File: src/rtl/hilo_pkg.sv
// Shared types and constants for the HI/LO register unit.
package hilo_pkg;
    localparam int WIDTH     = 32;
    localparam int DIV_ITERS = 32;
    localparam int CNT_W     = 5;

    typedef enum logic [2:0] {
        NOP     = 3'd0,
        MULT_WR = 3'd1,
        DIV     = 3'd2,
        DIVU    = 3'd3,
        MTHI    = 3'd4,
        MTLO    = 3'd5
    } op_e;

    typedef enum logic [1:0] {
        IDLE = 2'd0,
        RUN  = 2'd1,
        FIX  = 2'd2
    } state_e;

    function automatic logic [WIDTH-1:0] cond_neg(input logic [WIDTH-1:0] v, input logic neg);
        return neg ? -v : v;
    endfunction
endpackage

File: src/rtl/hilo_unit_div_step.sv
// One combinational restoring-division iteration on magnitudes.
module div_step
    import hilo_pkg::*;
(
    input  logic [WIDTH-1:0] rem_i,
    input  logic [WIDTH-1:0] quo_i,
    input  logic [WIDTH-1:0] divisor_i,
    output logic [WIDTH-1:0] rem_o,
    output logic [WIDTH-1:0] quo_o
);
    // One extra bit so a remainder >= 2^31 cannot overflow when shifted.
    logic [WIDTH:0] shifted;
    logic [WIDTH:0] diff;
    logic           ge;

    always_comb begin
        shifted = {rem_i, quo_i[WIDTH-1]};
        diff    = shifted - {1'b0, divisor_i};
        ge      = shifted >= {1'b0, divisor_i};
        rem_o   = ge ? diff[WIDTH-1:0] : shifted[WIDTH-1:0];
        quo_o   = {quo_i[WIDTH-2:0], ge};
    end
endmodule

File: src/rtl/hilo_unit.sv
// HI/LO register file with single-cycle writes and a fixed 34-edge iterative divider.
module hilo_unit #(
    parameter int WIDTH = 32
) (
    input  logic               clk,
    input  logic               rstN,
    input  logic               start,
    input  logic [2:0]         op,
    input  logic [WIDTH-1:0]   inpA,
    input  logic [WIDTH-1:0]   inpB,
    input  logic [2*WIDTH-1:0] inpProd,
    output logic               busy,
    output logic               done,
    output logic               divByZero,
    output logic [WIDTH-1:0]   outHi,
    output logic [WIDTH-1:0]   outLo
);
    import hilo_pkg::*;

    localparam logic [CNT_W-1:0] LAST_ITER = CNT_W'(DIV_ITERS - 1);

    state_e           state_q, state_d;
    logic [WIDTH-1:0] hi_q, hi_d, lo_q, lo_d;
    logic [WIDTH-1:0] rem_q, rem_d, quo_q, quo_d, dvs_q, dvs_d;
    logic [CNT_W-1:0] cnt_q, cnt_d;
    logic             negq_q, negq_d, negr_q, negr_d;
    logic             done_q, done_d, dbz_q, dbz_d;

    logic [WIDTH-1:0] step_rem, step_quo;
    op_e              op_s;
    logic             accept, is_signed;

    div_step u_div_step (
        .rem_i     (rem_q),
        .quo_i     (quo_q),
        .divisor_i (dvs_q),
        .rem_o     (step_rem),
        .quo_o     (step_quo)
    );

    assign op_s      = op_e'(op);
    assign accept    = start && (state_q == IDLE) && (op_s != NOP);
    assign is_signed = (op_s == DIV);

    always_comb begin
        state_d = state_q;
        hi_d    = hi_q;
        lo_d    = lo_q;
        rem_d   = rem_q;
        quo_d   = quo_q;
        dvs_d   = dvs_q;
        cnt_d   = cnt_q;
        negq_d  = negq_q;
        negr_d  = negr_q;
        dbz_d   = dbz_q;
        done_d  = 1'b0;
        case (state_q)
            IDLE: begin
                if (accept) begin
                    dbz_d = 1'b0;
                    case (op_s)
                        MULT_WR: begin
                            hi_d   = inpProd[2*WIDTH-1:WIDTH];
                            lo_d   = inpProd[WIDTH-1:0];
                            done_d = 1'b1;
                        end
                        MTHI: begin
                            hi_d   = inpA;
                            done_d = 1'b1;
                        end
                        MTLO: begin
                            lo_d   = inpA;
                            done_d = 1'b1;
                        end
                        DIV, DIVU: begin
                            if (inpB == '0) begin
                                hi_d   = inpA;
                                lo_d   = '1;
                                dbz_d  = 1'b1;
                                done_d = 1'b1;
                            end else begin
                                // Divide magnitudes; signs are restored in FIX.
                                rem_d   = '0;
                                quo_d   = cond_neg(inpA, is_signed && inpA[WIDTH-1]);
                                dvs_d   = cond_neg(inpB, is_signed && inpB[WIDTH-1]);
                                negq_d  = is_signed && (inpA[WIDTH-1] ^ inpB[WIDTH-1]);
                                negr_d  = is_signed && inpA[WIDTH-1];
                                cnt_d   = '0;
                                state_d = RUN;
                            end
                        end
                        default: ;
                    endcase
                end
            end
            RUN: begin
                rem_d = step_rem;
                quo_d = step_quo;
                cnt_d = cnt_q + CNT_W'(1);
                if (cnt_q == LAST_ITER) begin
                    state_d = FIX;
                end
            end
            FIX: begin
                lo_d    = cond_neg(quo_q, negq_q);
                hi_d    = cond_neg(rem_q, negr_q);
                done_d  = 1'b1;
                state_d = IDLE;
            end
            default: state_d = IDLE;
        endcase
    end

    always_ff @(posedge clk or negedge rstN) begin
        if (!rstN) begin
            state_q <= IDLE;
            hi_q    <= '0;
            lo_q    <= '0;
            rem_q   <= '0;
            quo_q   <= '0;
            dvs_q   <= '0;
            cnt_q   <= '0;
            negq_q  <= 1'b0;
            negr_q  <= 1'b0;
            done_q  <= 1'b0;
            dbz_q   <= 1'b0;
        end else begin
            state_q <= state_d;
            hi_q    <= hi_d;
            lo_q    <= lo_d;
            rem_q   <= rem_d;
            quo_q   <= quo_d;
            dvs_q   <= dvs_d;
            cnt_q   <= cnt_d;
            negq_q  <= negq_d;
            negr_q  <= negr_d;
            done_q  <= done_d;
            dbz_q   <= dbz_d;
        end
    end

    assign busy      = (state_q != IDLE);
    assign done      = done_q;
    assign divByZero = dbz_q;
    assign outHi     = hi_q;
    assign outLo     = lo_q;
endmodule

File: config.mk
export PLATFORM = ihp-sg13g2
export DESIGN_NAME = hilo_unit
export DESIGN_NICKNAME = d
export VERILOG_FILES = /design/src/rtl/hilo_pkg.sv /design/src/rtl/hilo_unit_div_step.sv /design/src/rtl/hilo_unit.sv
export SDC_FILE = /design/constraint.sdc
export NUM_CORES = 1
export LEC_CHECK = 0
export BUFFER_PORTS_ARGS = -buffer_cell sg13g2_buf_1
export CAP_MARGIN = 20
export CORE_AREA = 18 18 308 311
export DETAILED_ROUTE_END_ITERATION = 16
export DIE_AREA = 0 0 326 329
export SLEW_MARGIN = 30
export SYNTH_ARGS = -nofsm -noshare
export SYNTH_HDL_FRONTEND = slang
export SYNTH_SLANG_ARGS = --single-unit
export TNS_END_PERCENT = 50
File: constraint.sdc
create_clock -name clk -period 3.15 [get_ports clk]
set_clock_uncertainty 0.2 [all_clocks]
set_input_delay 0.1575 -clock clk [delete_from_list [all_inputs] [get_ports clk]]
set_output_delay 0.1575 -clock clk [all_outputs]
set_load 0.01 [all_outputs]
File: ihp-sg13g2_excerpts/config.mk
# Some lines of ihp-sg13g2/config.mk
# A value set with ?= is a default, which the design's own settings replace.
export DONT_USE_CELLS += \
sg13g2_lgcp_1 \
sg13g2_sighold \
sg13g2_slgcp_1 \
sg13g2_dfrbp_2
export MIN_ROUTING_LAYER    ?= Metal2
export MAX_ROUTING_LAYER    ?= Metal5
File: ihp-sg13g2_excerpts/tech.lef
# Some lines of ihp-sg13g2/lef/sg13g2_tech.lef
LAYER Metal2
  TYPE ROUTING ;
  DIRECTION VERTICAL ;
  PITCH 0.48 ;
  WIDTH 0.20 ;
END Metal2
LAYER Metal3
  TYPE ROUTING ;
  DIRECTION HORIZONTAL ;
  PITCH 0.42 ;
  WIDTH 0.20 ;
END Metal3
LAYER Metal4
  TYPE ROUTING ;
  DIRECTION VERTICAL ;
  PITCH 0.48 ;
  WIDTH 0.20 ;
END Metal4
LAYER Metal5
  TYPE ROUTING ;
  DIRECTION HORIZONTAL ;
  PITCH 0.42 ;
  WIDTH 0.20 ;
END Metal5
# Some lines of ihp-sg13g2/lef/sg13g2_stdcell.lef
SITE CoreSite
  CLASS CORE ;
  SIZE 0.48 BY 3.78 ;
END CoreSite
File: ihp-sg13g2_excerpts/setRC.tcl
# Some lines of ihp-sg13g2/setRC.tcl
# Resistance in kohm and capacitance in pF, per um of wire. Final timing uses extracted values instead.
set_layer_rc -layer Metal2 -resistance 2.53519E-03 -capacitance 1.69121E-04
set_layer_rc -layer Metal3 -resistance 1.54329E-03 -capacitance 1.82832E-04
set_layer_rc -layer Metal4 -resistance 6.31424E-04 -capacitance 1.66454E-04
set_layer_rc -layer Metal5 -resistance 6.84051E-04 -capacitance 8.57431E-05
set_wire_rc -signal -resistance 2.07259E-03 -capacitance 1.73072E-04
set_wire_rc -clock -resistance 2.48603E-03 -capacitance 1.44812E-04
File: ihp-sg13g2_excerpts/cells.lib
/* Excerpt of the cell library that the flow read, with its values unchanged. Cells: for some kinds
   of gate, the type with the most total area after synthesis of run 1. It also covers part of the
   worst setup path after synthesis of run 1. Some of that path's arcs have their delay table, with
   only the index points near the path's slews and loads. Other cells, attributes and tables are
   omitted. */
/* ihp-sg13g2/lib/sg13g2_stdcell_typ_1p20V_25C.lib */
library (sg13g2_stdcell_typ_1p20V_25C) {
  delay_model : table_lookup;
  capacitive_load_unit (1,pf);
  leakage_power_unit : "1pW";
  time_unit : "1ns";
  voltage_unit : "1V";
  nom_temperature : 25;
  nom_voltage : 1.2;
  operating_conditions (sg13g2_stdcell_typ_1p20V_25C) {
    process : 1;
    temperature : 25;
    voltage : 1.2;
  }
  lu_table_template (TIMING_DELAY_7x7ds1) {
    variable_1 : input_net_transition;
    variable_2 : total_output_net_capacitance;
  }
  cell (sg13g2_and2_1) {
    area : 9.072;
    pin (X) {
      direction : "output";
      function : "(A*B)";
      timing () {
        related_pin : "B";
        timing_sense : positive_unate;
        timing_type : combinational;
        cell_rise (TIMING_DELAY_7x7ds1) {
          index_1 ("0.174, 0.3294, 0.6408");
          index_2 ("0.001, 0.0234");
          values ( \
            "0.12286, 0.19369", \
            "0.153264, 0.226618", \
            "0.194895, 0.275986" \
          );
        }
      }
    }
    pin (A) {
      direction : "input";
      capacitance : 0.00254256;
    }
    pin (B) {
      direction : "input";
      capacitance : 0.00253612;
    }
  }
  cell (sg13g2_buf_1) {
    area : 7.2576;
    cell_leakage_power : 110.317;
    pin (X) {
      direction : "output";
      function : "A";
    }
    pin (A) {
      direction : "input";
      capacitance : 0.00226339;
    }
  }
  cell (sg13g2_buf_2) {
    area : 9.072;
    pin (X) {
      direction : "output";
      function : "A";
      timing () {
        related_pin : "A";
        timing_sense : positive_unate;
        timing_type : combinational;
        cell_rise (TIMING_DELAY_7x7ds1) {
          index_1 ("0.0186, 0.0966");
          index_2 ("0.001, 0.0468");
          values ( \
            "0.0560683, 0.126202", \
            "0.0935084, 0.164723" \
          );
        }
      }
    }
    pin (A) {
      direction : "input";
      capacitance : 0.00261926;
    }
  }
  cell (sg13g2_dfrbpq_1) {
    area : 48.9888;
    cell_leakage_power : 510.516;
    pin (Q) {
      direction : "output";
      function : "IQ";
    }
    pin (CLK) {
      direction : "input";
      capacitance : 0.00276968;
    }
    pin (D) {
      direction : "input";
      capacitance : 0.00141962;
    }
    pin (RESET_B) {
      direction : "input";
      capacitance : 0.00508666;
    }
    ff (IQ,IQN) {
      clear : "RESET_B'";
      clocked_on : "CLK";
      next_state : "D";
    }
  }
  cell (sg13g2_nand4_1) {
    area : 10.8864;
    pin (Y) {
      direction : "output";
      function : "!(A*B*C*D)";
      timing () {
        related_pin : "D";
        timing_sense : negative_unate;
        timing_type : combinational;
        cell_fall (TIMING_DELAY_7x7ds1) {
          index_1 ("0.0186, 0.0966");
          index_2 ("0.001, 0.0234, 0.039");
          values ( \
            "0.0829563, 0.26089, 0.383439", \
            "0.108794, 0.289985, 0.412895" \
          );
        }
      }
    }
    pin (A) {
      direction : "input";
      capacitance : 0.00287103;
    }
    pin (B) {
      direction : "input";
      capacitance : 0.00301034;
    }
    pin (C) {
      direction : "input";
      capacitance : 0.00302907;
    }
    pin (D) {
      direction : "input";
      capacitance : 0.00299934;
    }
  }
  cell (sg13g2_o21ai_1) {
    area : 9.072;
    cell_leakage_power : 126.64;
    pin (Y) {
      direction : "output";
      function : "!((A1+A2)*B1)";
      timing () {
        related_pin : "A1";
        timing_sense : negative_unate;
        timing_type : combinational;
        cell_fall (TIMING_DELAY_7x7ds1) {
          index_1 ("0.0186, 0.0966");
          index_2 ("0.001, 0.0234, 0.039");
          values ( \
            "0.0463427, 0.141384, 0.206096", \
            "0.0732122, 0.176555, 0.241735" \
          );
        }
      }
    }
    pin (A1) {
      direction : "input";
      capacitance : 0.00337155;
    }
    pin (A2) {
      direction : "input";
      capacitance : 0.0033406;
    }
    pin (B1) {
      direction : "input";
      capacitance : 0.00320963;
    }
  }
  cell (sg13g2_xnor2_1) {
    area : 14.5152;
    cell_leakage_power : 194.767;
    pin (Y) {
      direction : "output";
      function : "!(A^B)";
    }
    pin (A) {
      direction : "input";
      capacitance : 0.00562179;
    }
    pin (B) {
      direction : "input";
      capacitance : 0.00508831;
    }
  }
}
### After elaboration in Yosys (flattened, before gate mapping)

Index checks and enable logic that the tools add are counted.

| cells by class | value |
|---|---|
| $add $sub $neg | 6 |
| magnitude comparators | 1 |
| eq/ne operators | 15 |
| multiplexer cells | 35 |
| bitwise gates (word level) | 2 |
| reduce and logical (&&, ||, !) cells | 19 |

Operators by type and width:

| kind | count |
|---|---|
| 2-to-1 mux 32 bit | 15 |
| one-hot mux 32 bit (2 select lines) | 4 |
| one-hot mux 32 bit (3 select lines) | 2 |
| negation 32 bit | 4 |
| >= comparator 33 x 32 -> 1 bit | 1 |
| logical NOT 32 bit | 1 |
| subtractor 32 bit | 1 |
| AND reduction 4 bit | 5 |
| 2-to-1 mux 5 bit | 3 |
| one-hot mux 5 bit (2 select lines) | 1 |
| 2-to-1 mux 2 bit | 4 |
| != test 4 x 1 -> 1 bit (second input constant) | 2 |
| equality test 3 x 2 -> 1 bit (second input constant) | 2 |
| equality test 3 bit (second input constant) | 2 |
| != test 2 bit (second input constant) | 3 |
| nonzero test 2 bit | 3 |
| adder 5 x 1 -> 5 bit (second input constant) | 1 |
| equality test 5 bit (second input constant) | 1 |
| logical AND 1 bit | 5 |
| one-hot mux 1 bit (2 select lines) | 2 |
| one-hot mux 2 bit (2 select lines) | 1 |
| equality test 3 x 1 -> 1 bit (second input constant) | 1 |
| 2-to-1 mux 1 bit | 3 |
| != test 3 bit (second input constant) | 1 |
| 10 further kinds | 10 |

| storage, ports and cells | value |
|---|---|
| bits in registers | 171 |
| bits of input ports | 134 |
| output and inout bits | 67 |
| logic and storage cells | 89 |

### Depth between registers and ports, before layout

Gate-level depths: netlist of run 1.

| depth | value |
|---|---|
| word-level depth | 7 |
| gate-level depth with buffers | 19 |
| mapped depth without buffers | 12 |

### Cells and area by module

A second synthesis of run 1 with hierarchy kept.

| second synthesis, totals | value |
|---|---|
| cells, all modules | 1909 |
| area total of the unflattened synthesis | 26197.4 µm² |

Modules (own cells, without submodules):

| module | instances | cells each | area an instance (µm²) | seq. area each (µm²) |
|---|---|---|---|---|
| hilo_unit | 1 | 1436 | 21231.5 | 8377.1 |
| div_step | 1 | 473 | 4965.9 | 0.0 |

### Worst setup path before layout of run 1

No wires, ideal clock.

| path | value |
|---|---|
| kind | input-to-reg |
| start | input port inpB[1] |
| end | register hi_q[27] (netlist: outHi[27]) |
| library setup time | 122 ps |
| data arrival time | 2221 ps |
| required time | 2828 ps |
| path slack | 607 ps |
| stages on the path | 17 |
| path buffers | 6 |
| cell sequence | buf_4 nor4_2 and4_1 buf_2 nand4_1 nor4_2 nand3b_1 buf_4 nor4_2 and2_1 buf_8 and2_2 o21ai_1 a21oi_1 buf_4 buf_8 mux2_1 |

| between the ends | value |
|---|---|
| word-level cells in the longest chain between the ends | 3 |

RTL lines:

| what | RTL line | source |
|---|---|---|
| from (decl) | hilo_unit.sv:10 | `input logic [WIDTH-1:0] inpB,` |
| logical NOT 32 bit | hilo_unit.sv:76 | `if (inpB == '0) begin` |
| != test 3 bit (no source line) | - |  |
| AND reduction 4 bit (no source line) | - |  |
| to (signal assigned) | hilo_unit.sv:129 | `hi_q <= hi_d;` |
| to (decl) | hilo_unit.sv:23 | `logic [WIDTH-1:0] hi_q, hi_d, lo_q, lo_d;` |

No other way between the ends.
A chain may end at the register's enable or synchronous reset.

### Final worst setup path of run 1

| path | value |
|---|---|
| start | input port inpA[3] |
| end | register quo_q[31] |

| between the ends | value |
|---|---|
| word-level cells in the longest chain between the ends | 6 |

RTL lines:

| what | RTL line | source |
|---|---|---|
| from (decl) | hilo_unit.sv:9 | `input logic [WIDTH-1:0] inpA,` |
| negation 32 bit | hilo_pkg.sv:23 | `return neg ? -v : v;` |
| 2-to-1 mux 32 bit | hilo_pkg.sv:23 |  |
| 2-to-1 mux 32 bit | hilo_unit.sv:76 |  |
| 2-to-1 mux 32 bit | hilo_unit.sv:61 | `case (op_s)` |
| 2-to-1 mux 32 bit | hilo_unit.sv:59 | `if (accept) begin` |
| one-hot mux 32 bit (2 select lines) | hilo_unit.sv:57 | `case (state_q)` |
| to (signal assigned) | hilo_unit.sv:132 | `quo_q <= quo_d;` |
| to (decl) | hilo_unit.sv:24 | `logic [WIDTH-1:0] rem_q, rem_d, quo_q, quo_d, dvs_q, dvs_d;` |

No other way between the ends. The select of a mux whose other input is x is not followed.

### The excerpt's cells in the synthesized netlist of run 1

Instances and area:

| cell | count | area (µm²) |
|---|---|---|
| dfrbpq_1 | 171 | 8377.1 |
| o21ai_1 | 216 | 1959.6 |
| xnor2_1 | 127 | 1843.4 |
| buf_1 | 197 | 1429.7 |
| buf_2 | 40 | 362.9 |
| nand4_1 | 19 | 206.8 |
| and2_1 | 14 | 127.0 |
| other types (26) | 1063 | 10641.0 |
| all cells | 1847 | 24947.5 |

### Slew, load and delay along the worst setup path after synthesis of run 1

No wires, ideal clock.

| start of the path | value |
|---|---|
| kind | input-to-reg |
| input arrival | 0.1575 ns |

Arcs:

| cell | timing arc | edges | input slew (ns) | output load (pF) | cell delay (ns) |
|---|---|---|---|---|---|
| buf_4 | A to X | fall to fall | 0.0000 | 0.0178 | 0.0652 |
| nor4_2 | A to Y | fall to rise | 0.0280 | 0.0082 | 0.1572 |
| and4_1 | D to X | rise to rise | 0.1303 | 0.0027 | 0.1828 |
| buf_2 | A to X | rise to rise | 0.0382 | 0.0092 | 0.0781 |
| nand4_1 | D to Y | rise to fall | 0.0317 | 0.0104 | 0.1625 |
| nor4_2 | D to Y | fall to rise | 0.1520 | 0.0122 | 0.1693 |
| nand3b_1 | B to Y | rise to fall | 0.1758 | 0.0036 | 0.1164 |
| buf_4 | A to X | fall to fall | 0.0748 | 0.0269 | 0.1076 |
| nor4_2 | B to Y | fall to rise | 0.0368 | 0.0149 | 0.1958 |
| and2_1 | B to X | rise to rise | 0.1870 | 0.0087 | 0.1499 |
| buf_8 | A to X | rise to rise | 0.0519 | 0.0124 | 0.0765 |
| and2_2 | A to X | rise to rise | 0.0214 | 0.0069 | 0.0935 |
| o21ai_1 | A1 to Y | rise to fall | 0.0341 | 0.0030 | 0.0603 |
| a21oi_1 | A2 to Y | fall to rise | 0.0396 | 0.0039 | 0.0795 |
| buf_4 | A to X | rise to rise | 0.0699 | 0.0363 | 0.1274 |
| buf_8 | A to X | rise to rise | 0.0542 | 0.0510 | 0.0928 |
| mux2_1 | S to X | rise to fall | 0.0399 | 0.0014 | 0.1490 |

| at the end point | value |
|---|---|
| data arrival time | 2.2212 ns |
| required time | 2.8280 ns |
| path slack | 0.6068 ns |

==> flow_summary.json, run 1 <==
{
  "dpl.hpwl_um": 51600,
  "worstSetupPathType": "primary input to register",
  "reg2reg_slack_ps": 260,
  "cts_tree": "done",
  "port_buffers": 200,
  "io_pins": 201,
  "max_slew_margin": 0.7857,
  "antenna_left": 0,
  "synth_commonest_cells": "216 x o21ai_1, 197 x buf_1, 191 x nand2_1",
  "synth_cells": 1847,
  "min_to": "outLo[14]",
  "slowest_delay_ps": 370,
  "fin_setup_tns_ps": 0,
  "violations": "fanout limit",
  "yosysWarnings": 1,
  "multi_input_area_um2": 13790,
  "grt_pass1_wl_um": 92880,
  "arrival_ps": 2830,
  "syn-num-nets": 1981,
  "final_util": 0.3377,
  "gp_congestion": 0.5575,
  "fillers": 5481,
  "start_kind": "primary input",
  "holdCritStartpoint": "inpProd[14]",
  "place_inst": 1971,
  "grt_pass1_vias": 13110,
  "cp_num_buf_inv": 2,
  "die_x_um": 326,
  "drive_gt1_frac": 0.03746,
  "wl_um": 61920,
  "crit_family": "simple AND/OR/NAND/NOR gates",
  "pre_cts_ws_ps": 257.0,
  "rr_endpoint": "rem_q[31]",
  "end_kind": "register",
  "final_nets": 2207,
  "netlist-cell-type-count": 33,
  "clock_sinks": 171,
  "layout_setup_ws_ps": 238.5,
  "fmax_mhz": 343.5,
  "track_usage": 0.07394,
  "syn_area_um2": 24950,
  "drt-initial-drc-count": 753,
  "die_area_um2": 107300,
  "first_pass_iters": 5,
  "die_h_um": 329,
  "yosysMostFrequentCell": "o21ai_1",
  "synthTopCellsByArea": "dfrbpq_1 34%, o21ai_1 7.9%, xnor2_1 7.4%, buf_1 5.7%, nand2_1 5.6%",
  "synthDominantCellAreaShare": 0.3358,
  "regArea_um2": 8377,
  "row_count": 77,
  "peakVddDrop_v": 0.008708,
  "tightest_slew_ps": 537.4,
  "drv_fanout": 1,
  "crit_path_top_delay_cell": "dlygate4sd3_1",
  "worstHoldPathType": "primary input to register",
  "clock_path_buffers": 3,
  "core_area_um2": 84240,
  "ys_seq_area_frac": 0.3358,
  "drcViolationCount": 0,
  "ys.flop_type": "dfrbpq_1",
  "power.density_nw_per_um2": 459.2,
  "diodes": 0,
  "whs_path_depth": 5,
  "r2r-start": "dvs_q[1]",
  "setup_viol": 0,
  "r2r_cells": 14,
  "synth_top_area_cell": "dfrbpq_1",
  "cts_root_buffer": "buf_16",
  "rsz0062_at_grt": "no",
  "whs_ps": 28.37,
  "crit_fanout": 5,
  "grt_overflow": 0,
  "grt_start_max_net_pins": 17,
  "taps": 0,
  "cts_max_level": 5,
  "clkTransAtPathRegs_ps": 20,
  "path_cells": "dlygate4sd3_1, buf_1, nor4_1, and4_1, nand3_1, or4_1, nor4_2, nand3b_1, nor4_1, nand2b_1, o21ai_1, nand3_1, a22oi_1",
  "worstPathRequired_ps": 3070,
  "cts_buffers": 49,
  "finalMaxSlewViolations": 0,
  "clk_latency_ps": 290,
  "viasPerCell": 6.349,
  "wl_per_cell_um": 29.74,
  "outcome": "finished with violations",
  "antenna_found_initial": 0,
  "area_growth_pct": 14.04,
  "instances_no_fill": 2082,
  "period_needed_ps": 2911,
  "period_share": 0.9243,
  "start_util": 0.2961,
  "hold_viol": 0,
  "p_leak_nw": 3661,
  "cap_violations": 0,
  "synth-seq-cells": 171,
  "syn_avg_cell_area_um2": 13.51,
  "route.vias.total": 13220
}
==> sequential cells by signal, indices dropped and copies added, names as in the netlist, 2 cells and up <==
signal	flops
outHi	32
quo_q	32
cnt_q	5
rem_q	32
outLo	32
dvs_q	32
state_q	2
==> through the flow <==
stage	area, um^2	power (W)
after global routing	28450	0.01380
after detailed placement	25370	0.009824
after floorplan	24950	0.008643
final	28450	0.01307
after global placement	25370	0.009657
after CTS	28370	0.01304
==> cells by family after synthesis <==
logic type | share of synthesized area
flops | 0.3358
xor+xnor | 0.1012
buf+inv | 0.1116
simple gates | 0.2388
compound gates | 0.1617
mux | 0.05091
==> final cells by class <==
| class | count | share of cell area |
|---|---|---|
| clock inverter | 11 | 0.002104 |
| inverter | 62 | 0.01186 |
| sequential | 171 | 0.2944 |
| timing repair buffer | 440 | 0.1288 |
| multi-input combinational | 1349 | 0.4847 |
| clock buffer | 49 | 0.07812 |
==> worst reg2reg max path: cells and delay by family, from the launching register on <==
family / cells / stage delay (ps)
flops: 1 / 240
simple gates: 4 / 670
compound gates: 8 / 1410
buf+inv: 2 / 230
==> where the power goes <==
| part | switching, W | internal [W] |
|---|---|---|
| logic | 0.00269 | 0.00205 |
| registers | 0.000753 | 0.00442 |
| clock network | 0.000882 | 0.00226 |
| total | 0.00433 | 0.00873 |
==> worst max-delay path by stage <==
stage	start	endpoint	slack [ps]	depth (start not counted)
2_1_floorplan	inpB[1]	outHi[27]	610	17
3_3_place_gp	inpA[0]	quo_q[31]	290	12
3_5_place_dp	inpB[0]	outLo[23]	260	15
4_1_cts	inpB[0]	dvs_q[31]	20	15
5_1_grt	inpA[3]	quo_q[31]	5	13
6_report	inpA[3]	quo_q[31]	240	13
==> cells in the final DEF (no fill, tap or decap) <==
master and n:
and2_2 2, or4_1 9, nor4_1 17, buf_8 1, dlygate4sd3_1 47, xor2_1 47, or2_1 20, a21o_1 21
nor2_1 161, nor4_2 7, nand4_1 19, or3_1 9, and4_1 5, nand2_2 3, nand2b_1 35, and3_1 2
xnor2_1 127, nand3_1 55, and2_1 13, mux2_1 70, buf_16 49, nor3_1 86, buf_2 15, nor2_2 1
dfrbpq_1 171, buf_1 377, inv_1 73, nand2_1 191, a22oi_1 13, a21oi_1 126, o21ai_1 216, nand3b_1 9
a221oi_1 36, nor2b_1 49
==> metal layers <==
metal / GRT usage / part of all wire / up-vias / wire [um]
Metal2: 0.1731 / 0.49 / 6064 / 30140
Metal4: 0.004533 / 0.047 / 0 / 2902
Metal3: 0.1237 / 0.47 / 422 / 28870
Metal1: - / - / 6733 / -
Metal5: 0 / 0 / - / 0
==> timing repair <==
action,CTS,global route
hold buffers,44,3
setup buffers,0,4
endpoints found under the hold margin,43,3
setup endpoints to repair,0,4
resized for setup,0,2
No activity file was read; power rests on OpenSTA's default activity.
==> inputs of run 2 (changes only) <==
--- a/config.mk
+++ b/config.mk
@@ -6,12 +6,12 @@
 export NUM_CORES = 1
 export LEC_CHECK = 0
 export BUFFER_PORTS_ARGS = -buffer_cell sg13g2_buf_1
-export CAP_MARGIN = 20
-export CORE_AREA = 18 18 308 311
+export CORE_AREA = 18 18 315 318
 export DETAILED_ROUTE_END_ITERATION = 16
-export DIE_AREA = 0 0 326 329
+export DIE_AREA = 0 0 333 336
 export SLEW_MARGIN = 30
 export SYNTH_ARGS = -nofsm -noshare
 export SYNTH_HDL_FRONTEND = slang
+export SYNTH_HIERARCHICAL = 1
 export SYNTH_SLANG_ARGS = --single-unit
 export TNS_END_PERCENT = 50
==> constraint.sdc (replaced) <==
create_clock -name clk -period 3.15 [get_ports clk]
set_clock_uncertainty 0.2 [all_clocks]
set_input_delay 0.1575 -clock clk [delete_from_list [all_inputs] [get_ports clk]]
set_output_delay 0.1575 -clock clk [all_outputs]
set_load 0.05 [all_outputs]
==> run 2 against run 1 <==
The flow still finishes with violations (fanout limit); sequential share of layout area down 1.8 points; wire length up 11%; via count up 11%; first-iteration DRC count up 42%.
==> flow_summary.json, run 2 <==
{
  "grt_pass1_vias": 14450,
  "row_count": 79,
  "antenna_found_initial": 0,
  "synth_commonest_cells": "244 x o21ai_1, 171 x dfrbpq_1, 160 x nand2_1",
  "cts_buffers": 49,
  "worstSetupPathType": "register to register",
  "period_needed_ps": 2814,
  "netlist-cell-type-count": 39,
  "max_slew_margin": 0.7418,
  "mostFrequentLayoutCells": "395 x buf_1, 244 x o21ai_1, 171 x dfrbpq_1, 160 x nand2_1, 117 x a21oi_1",
  "route.vias.total": 14670,
  "period_share": 0.8934,
  "syn_area_um2": 26200,
  "synth_xor_area_frac": 0.08588,
  "holdCritStartpoint": "inpA[21]",
  "rsz0062_at_grt": "no",
  "hold_viol": 0,
  "start_util": 0.2957,
  "drt-initial-drc-count": 1072,
  "port_buffers": 200,
  "peakVddDrop_v": 0.02850,
  "outcome": "finished with violations",
  "die_h_um": 336,
  "synth_top_area_cell": "dfrbpq_1",
  "core_area_um2": 88580,
  "antenna_left": 0,
  "drive_gt1_frac": 0.04227,
  "wl_metal4_um": 3690,
  "cts_tree": "done",
  "tightest_slew_ps": 647.3,
  "setup_viol": 0,
  "dpl.hpwl_um": 56530,
  "power_w": 0.01419,
  "violations": "fanout limit",
  "io_pins": 201,
  "fin_area_um2": 30270,
  "fin_setup_tns_ps": 0,
  "first_pass_iters": 5,
  "track_usage": 0.07843,
  "place_inst": 2112,
  "synthMuxAreaShare": 0.06510,
  "clock_sinks": 171,
  "ys.flop_type": "dfrbpq_1",
  "final_common_cell": "buf_1",
  "synth_comb_area_leader": "simple AND/OR/NAND/NOR gates",
  "synth-seq-cells": 171,
  "area_growth_pct": 15.54,
  "yosysMostFrequentCell": "o21ai_1",
  "synthDominantCellAreaShare": 0.3198,
  "cts_root_buffer": "buf_16",
  "drcViolationCount": 0,
  "end_kind": "register",
  "startpoint": "dvs_q[11]",
  "grt_start_max_net_pins": 17,
  "fillers": 5796,
  "whs_ps": 23.59,
  "power.density_nw_per_um2": 468.8,
  "clkTransAtPathRegs_ps": 20,
  "min_to": "quo_q[21]",
  "taps": 0,
  "fmax_mhz": 355.3,
  "drv_fanout": 1,
  "instances_no_fill": 2224,
  "r2r_cells": 15,
  "arrival_ps": 2770,
  "clk_latency_ps": 300,
  "place_area_um2": 27140,
  "die_area_um2": 111900,
  "finalMaxSlewViolations": 0,
  "postCtsSetupBuffers": 0,
  "rr_endpoint": "rem_q[7]",
  "start_kind": "register",
  "wl_metal2_um": 33400,
  "worstPathRequired_ps": 3100,
  "worstHoldPathType": "primary input to register",
  "grt_pass1_wl_um": 103200,
  "wl_um": 68700,
  "syn-num-nets": 2043,
  "clock_path_buffers": 3,
  "crit_fanout": 8,
  "final_nets": 2349,
  "cts_resized": 0,
  "dr_wl_metal3_um": 31610,
  "syn_avg_cell_area_um2": 13.72,
  "wl_per_cell_um": 30.89,
  "synthTopCellsByArea": "dfrbpq_1 32%, o21ai_1 8.4%, mux2_1 6.5%, xnor2_1 6.4%, nand2_1 4.4%",
  "synth_cells": 1909,
  "diodes": 0,
  "cap_violations": 0,
  "viasPerCell": 6.594,
  "p_leak_nw": 3810,
  "gp_congestion": 0.5577,
  "r2r-start": "dvs_q[11]",
  "grt_overflow": 0,
  "ys_seq_area_frac": 0.3198,
  "synthSimpleGateAreaFrac": 0.2689,
  "synth-compound-area-share": 0.1621,
  "yosysWarnings": 4,
  "die_x_um": 333,
  "whs_path_depth": 3,
  "reg2reg_slack_ps": 340,
  "cts_max_level": 5
}
run 2: cell types whose count changed after synthesis, sizes merged, moves of 24 or more:
| cell | delta |
|---|---|
| buf | -63 |
| nor2 | -56 |
| nand3 | +49 |
| inv | +38 |
| nor4 | +34 |
| nand2 | -32 |
| o21ai | +28 |
| mux2 | +24 |
run 2: metal layers:
metal / share of wire / global-route usage
Metal5: 0 / 0
Metal4: 0.054 / 0.004059
Metal3: 0.46 / 0.1280
Metal2: 0.49 / 0.1884
run 2: worst max path at each step:
stage	depth (start not counted)	end	slack (ps)
after floorplan	17	rem_q[7]	830
after global placement	15	rem_q[4]	500
after detailed placement	15	rem_q[7]	370
after CTS	15	rem_q[7]	370
after global routing	15	rem_q[7]	120
final	15	rem_q[7]	340
run 2: kinds of logic after synthesis:
| group | after synthesis |
|---|---|
| AO/OA/AOI/OAI | 437 |
| XOR/XNOR | 155 |
| buffers and inverters | 302 |
| flip-flops | 171 |
| multiplexers | 94 |
| AND/OR/NAND/NOR | 750 |
run 2: final cells by class:
| class | count | area, um^2 | share of cell area |
|---|---|---|---|
| Inverter | 100 | 546.1 | 0.01804 |
| Clock inverter | 11 | 59.88 | 0.001978 |
| Multi-Input combinational cell | 1436 | 15250 | 0.5037 |
| Timing Repair Buffer | 457 | 3818 | 0.1261 |
| Sequential cell | 171 | 8377 | 0.2767 |
| Clock buffer | 49 | 2223 | 0.07343 |
run 2: timing repair:
| action | CTS | global route |
|---|---|---|
| hold buffers | 52 | 0 |
| endpoints found under the setup margin | 0 | 0 |
| hold endpoints to repair | 49 | 0 |
run 2: stage by stage:
stage                 util  setup WS [ps]
finish              0.3417          335.9
global route        0.3417          115.9
CTS                 0.3417          366.3
global placement    0.3064          502.1
floorplan                -          826.0
detailed placement  0.3064          372.3
run 2: critical path, cell delays in order (launching register included):
cell and delay [ps]:
dfrbpq_1 250, xor2_1 130, nor4_2 230, nand3_1 140, a221oi_1 150, or4_1 230
o21ai_1 170, nand4_1 70, and4_2 210, a21o_2 120, buf_1 160, buf_1 220
nand3_1 150, xnor2_1 110, inv_1 50, o21ai_1 90
run 2: power breakdown:
group          internal [W]  switching, W  total [W]
logic               0.00237       0.00344    0.00581
clock network       0.00226      0.000923    0.00319
registers           0.00448      0.000712    0.00519
total               0.00911       0.00507     0.0142
==> inputs of run 3 (changes only) <==
--- a/config.mk
+++ b/config.mk
@@ -9,6 +9,7 @@
 export CORE_AREA = 18 18 315 318
 export DETAILED_ROUTE_END_ITERATION = 16
 export DIE_AREA = 0 0 333 336
+export REMOVE_ABC_BUFFERS = 1
 export SLEW_MARGIN = 30
 export SYNTH_ARGS = -nofsm -noshare
 export SYNTH_HDL_FRONTEND = slang
==> run 3 against run 2 <==
The run still ends with fanout limit unresolved; worst hold slack improved by 15 ps; sequential share of layout area is 0.37 points lower; combinational power about the same; final area grew 1.4%; utilization increased by 0.46 points; critical path type unchanged.
==> flow_summary.json, run 3 (synthesis gave the netlist of run 2 again) <==
{
  "outcome": "finished with violations",
  "violations": "fanout limit",
  "die_area_um2": 111900,
  "place_area_um2": 27130,
  "die_h_um": 336,
  "power.density_nw_per_um2": 463.0,
  "fin_area_um2": 30680,
  "cts_tree": "done",
  "finalMaxSlewViolations": 0,
  "wl_metal2_um": 34850,
  "setup_viol": 0,
  "path_cells": "xor2_1, nor4_2, nand3_1, a221oi_1, or4_1, o21ai_1, nand4_1, and4_2, a21o_2, buf_4, buf_1, nand3_1, xnor2_1, inv_1, o21ai_1",
  "cp_num_buf_inv": 3,
  "grt_overflow": 0,
  "max_slew_margin": 0.7837,
  "fmax_mhz": 358.9,
  "viasPerCell": 6.558,
  "period_share": 0.8846,
  "swShare": 0.3567,
  "rsz0062_at_grt": "no",
  "grt_start_max_net_pins": 17,
  "io_pins": 201,
  "reg2reg_slack_ps": 360,
  "fillers": 5814,
  "clk_latency_ps": 300,
  "wl_per_cell_um": 31.01,
  "hold_viol": 0,
  "fin_setup_tns_ps": 0,
  "track_usage": 0.08032,
  "cts_root_buffer": "buf_16",
  "cts_max_level": 5,
  "clock_sinks": 171,
  "wl_um": 69740,
  "drcViolationCount": 0,
  "r2r_cells": 15,
  "grt_pass1_vias": 14480,
  "min_to": "quo_q[22]",
  "r2r-start": "dvs_q[11]",
  "rr_endpoint": "rem_q[0]",
  "p_leak_nw": 3783,
  "slowest_delay_ps": 240,
  "grt_pass1_wl_um": 105000,
  "intPower_w": 0.009135,
  "clock_path_buffers": 3,
  "dr_wl_metal3_um": 30840,
  "core_area_um2": 88580,
  "worstPathRequired_ps": 3110,
  "peakVddDrop_v": 0.01095,
  "seqPwrFrac": 0.365,
  "die_x_um": 333,
  "crit_fanout": 8,
  "gp_congestion": 0.5328,
  "first_pass_iters": 5,
  "final_nets": 2374,
  "multi_input_area_um2": 15250,
  "combPwrFrac": 0.411,
  "crit_path_top_delay_cell": "dfrbpq_1",
  "worstHoldPathType": "primary input to register",
  "end_kind": "register",
  "arrival_ps": 2750,
  "tightest_slew_ps": 542.4,
  "drv_fanout": 1,
  "clkTransAtPathRegs_ps": 20,
  "period_needed_ps": 2787,
  "worstSetupPathType": "register to register",
  "start_util": 0.2957,
  "dpl.hpwl_um": 56780,
  "cap_violations": 0,
  "regArea_um2": 8377,
  "drt-initial-drc-count": 978,
  "diodes": 0,
  "p_clk_frac": 0.224,
  "final_common_cell": "buf_1",
  "route.vias.total": 14750,
  "cts_buffers": 49,
  "taps": 0,
  "crit_family": "simple AND/OR/NAND/NOR gates",
  "drive_gt1_frac": 0.04046,
  "power.switching_w": 0.005066,
  "holdCritStartpoint": "inpA[22]",
  "mostFrequentLayoutCells": "397 x buf_1, 244 x o21ai_1, 171 x dfrbpq_1, 160 x nand2_1, 117 x a21oi_1",
  "wl_metal4_um": 3995,
  "port_buffers": 200,
  "final_util": 0.3464,
  "area_growth_pct": 17.11,
  "antenna_found_initial": 1,
  "row_count": 79,
  "antenna_left": 0,
  "start_kind": "register",
  "highest_layer": "Metal5",
  "whs_path_depth": 3
}
==> run 3: repair_timing <==
action	4_1_cts	5_1_grt
hold buffers	78	0
setup buffers	0	0
hold endpoints to repair	73	0
resized for setup	0	0
==> run 3: cell type report <==
class / instances / area share
multi-input combinational: 1436 / 0.4969
sequential: 171 / 0.2730
timing repair buffer: 482 / 0.1378
clock buffer: 49 / 0.07244
inverter: 100 / 0.01780
clock inverter: 11 / 0.001952
==> run 3: worst max-delay path by stage <==
stage                     startpoint        to  slack [ps]  cells after the start
after floorplan           state_q[1]    negq_q        -880                      5
after global placement     dvs_q[11]  rem_q[0]         530                     15
after detailed placement   dvs_q[11]  rem_q[0]         420                     15
after CTS                  dvs_q[11]  rem_q[0]         410                     15
after global routing       dvs_q[11]  rem_q[5]         150                     15
final                      dvs_q[11]  rem_q[0]         360                     15
==> run 3: worst reg2reg max path: cells and delay by family (launching register included) <==
kind	cells	stage delay (ps)
simple gates	6	1040
compound gates	4	570
buf+inv	3	360
xor+xnor	2	240
flops	1	240
==> run 3: power groups by stage <==
| stage | clock [W] | sequential [W] | combinational [W] |
|---|---|---|---|
| 3_3_place_gp | 0 | 0.00516 | 0.00563 |
| 6_report | 0.00318 | 0.00519 | 0.00583 |
| 3_5_place_dp | 0 | 0.00521 | 0.00571 |
| 2_1_floorplan | 0 | 0.00575 | 0.00359 |
| 4_1_cts | 0.00319 | 0.00519 | 0.00581 |
| 5_1_grt | 0.00329 | 0.00531 | 0.00644 |
==> run 3: per-stage QoR <==
| step | worst slack [ps] | instances | total power (W) | hold slack [ps] |
|---|---|---|---|---|
| 2_1_floorplan | -879.0 | 1707 | 0.009340 | 54.51 |
| 3_3_place_gp | 528.6 | 2111 | 0.01080 | 71.90 |
| 3_5_place_dp | 424.8 | 2111 | 0.01091 | 75.18 |
| 4_1_cts | 407.2 | 2249 | 0.01418 | 1.131 |
| 5_1_grt | 145.2 | 2249 | 0.01503 | 8.341 |
| 6_report | 363.4 | 2249 | 0.01420 | 38.90 |
==> run 3: per-layer routing <==
layer   vias up  global-route usage
Metal4        4            0.005323
Metal1     7358                   -
Metal5        -                   0
Metal3      561              0.1256
Metal2     6827              0.1988
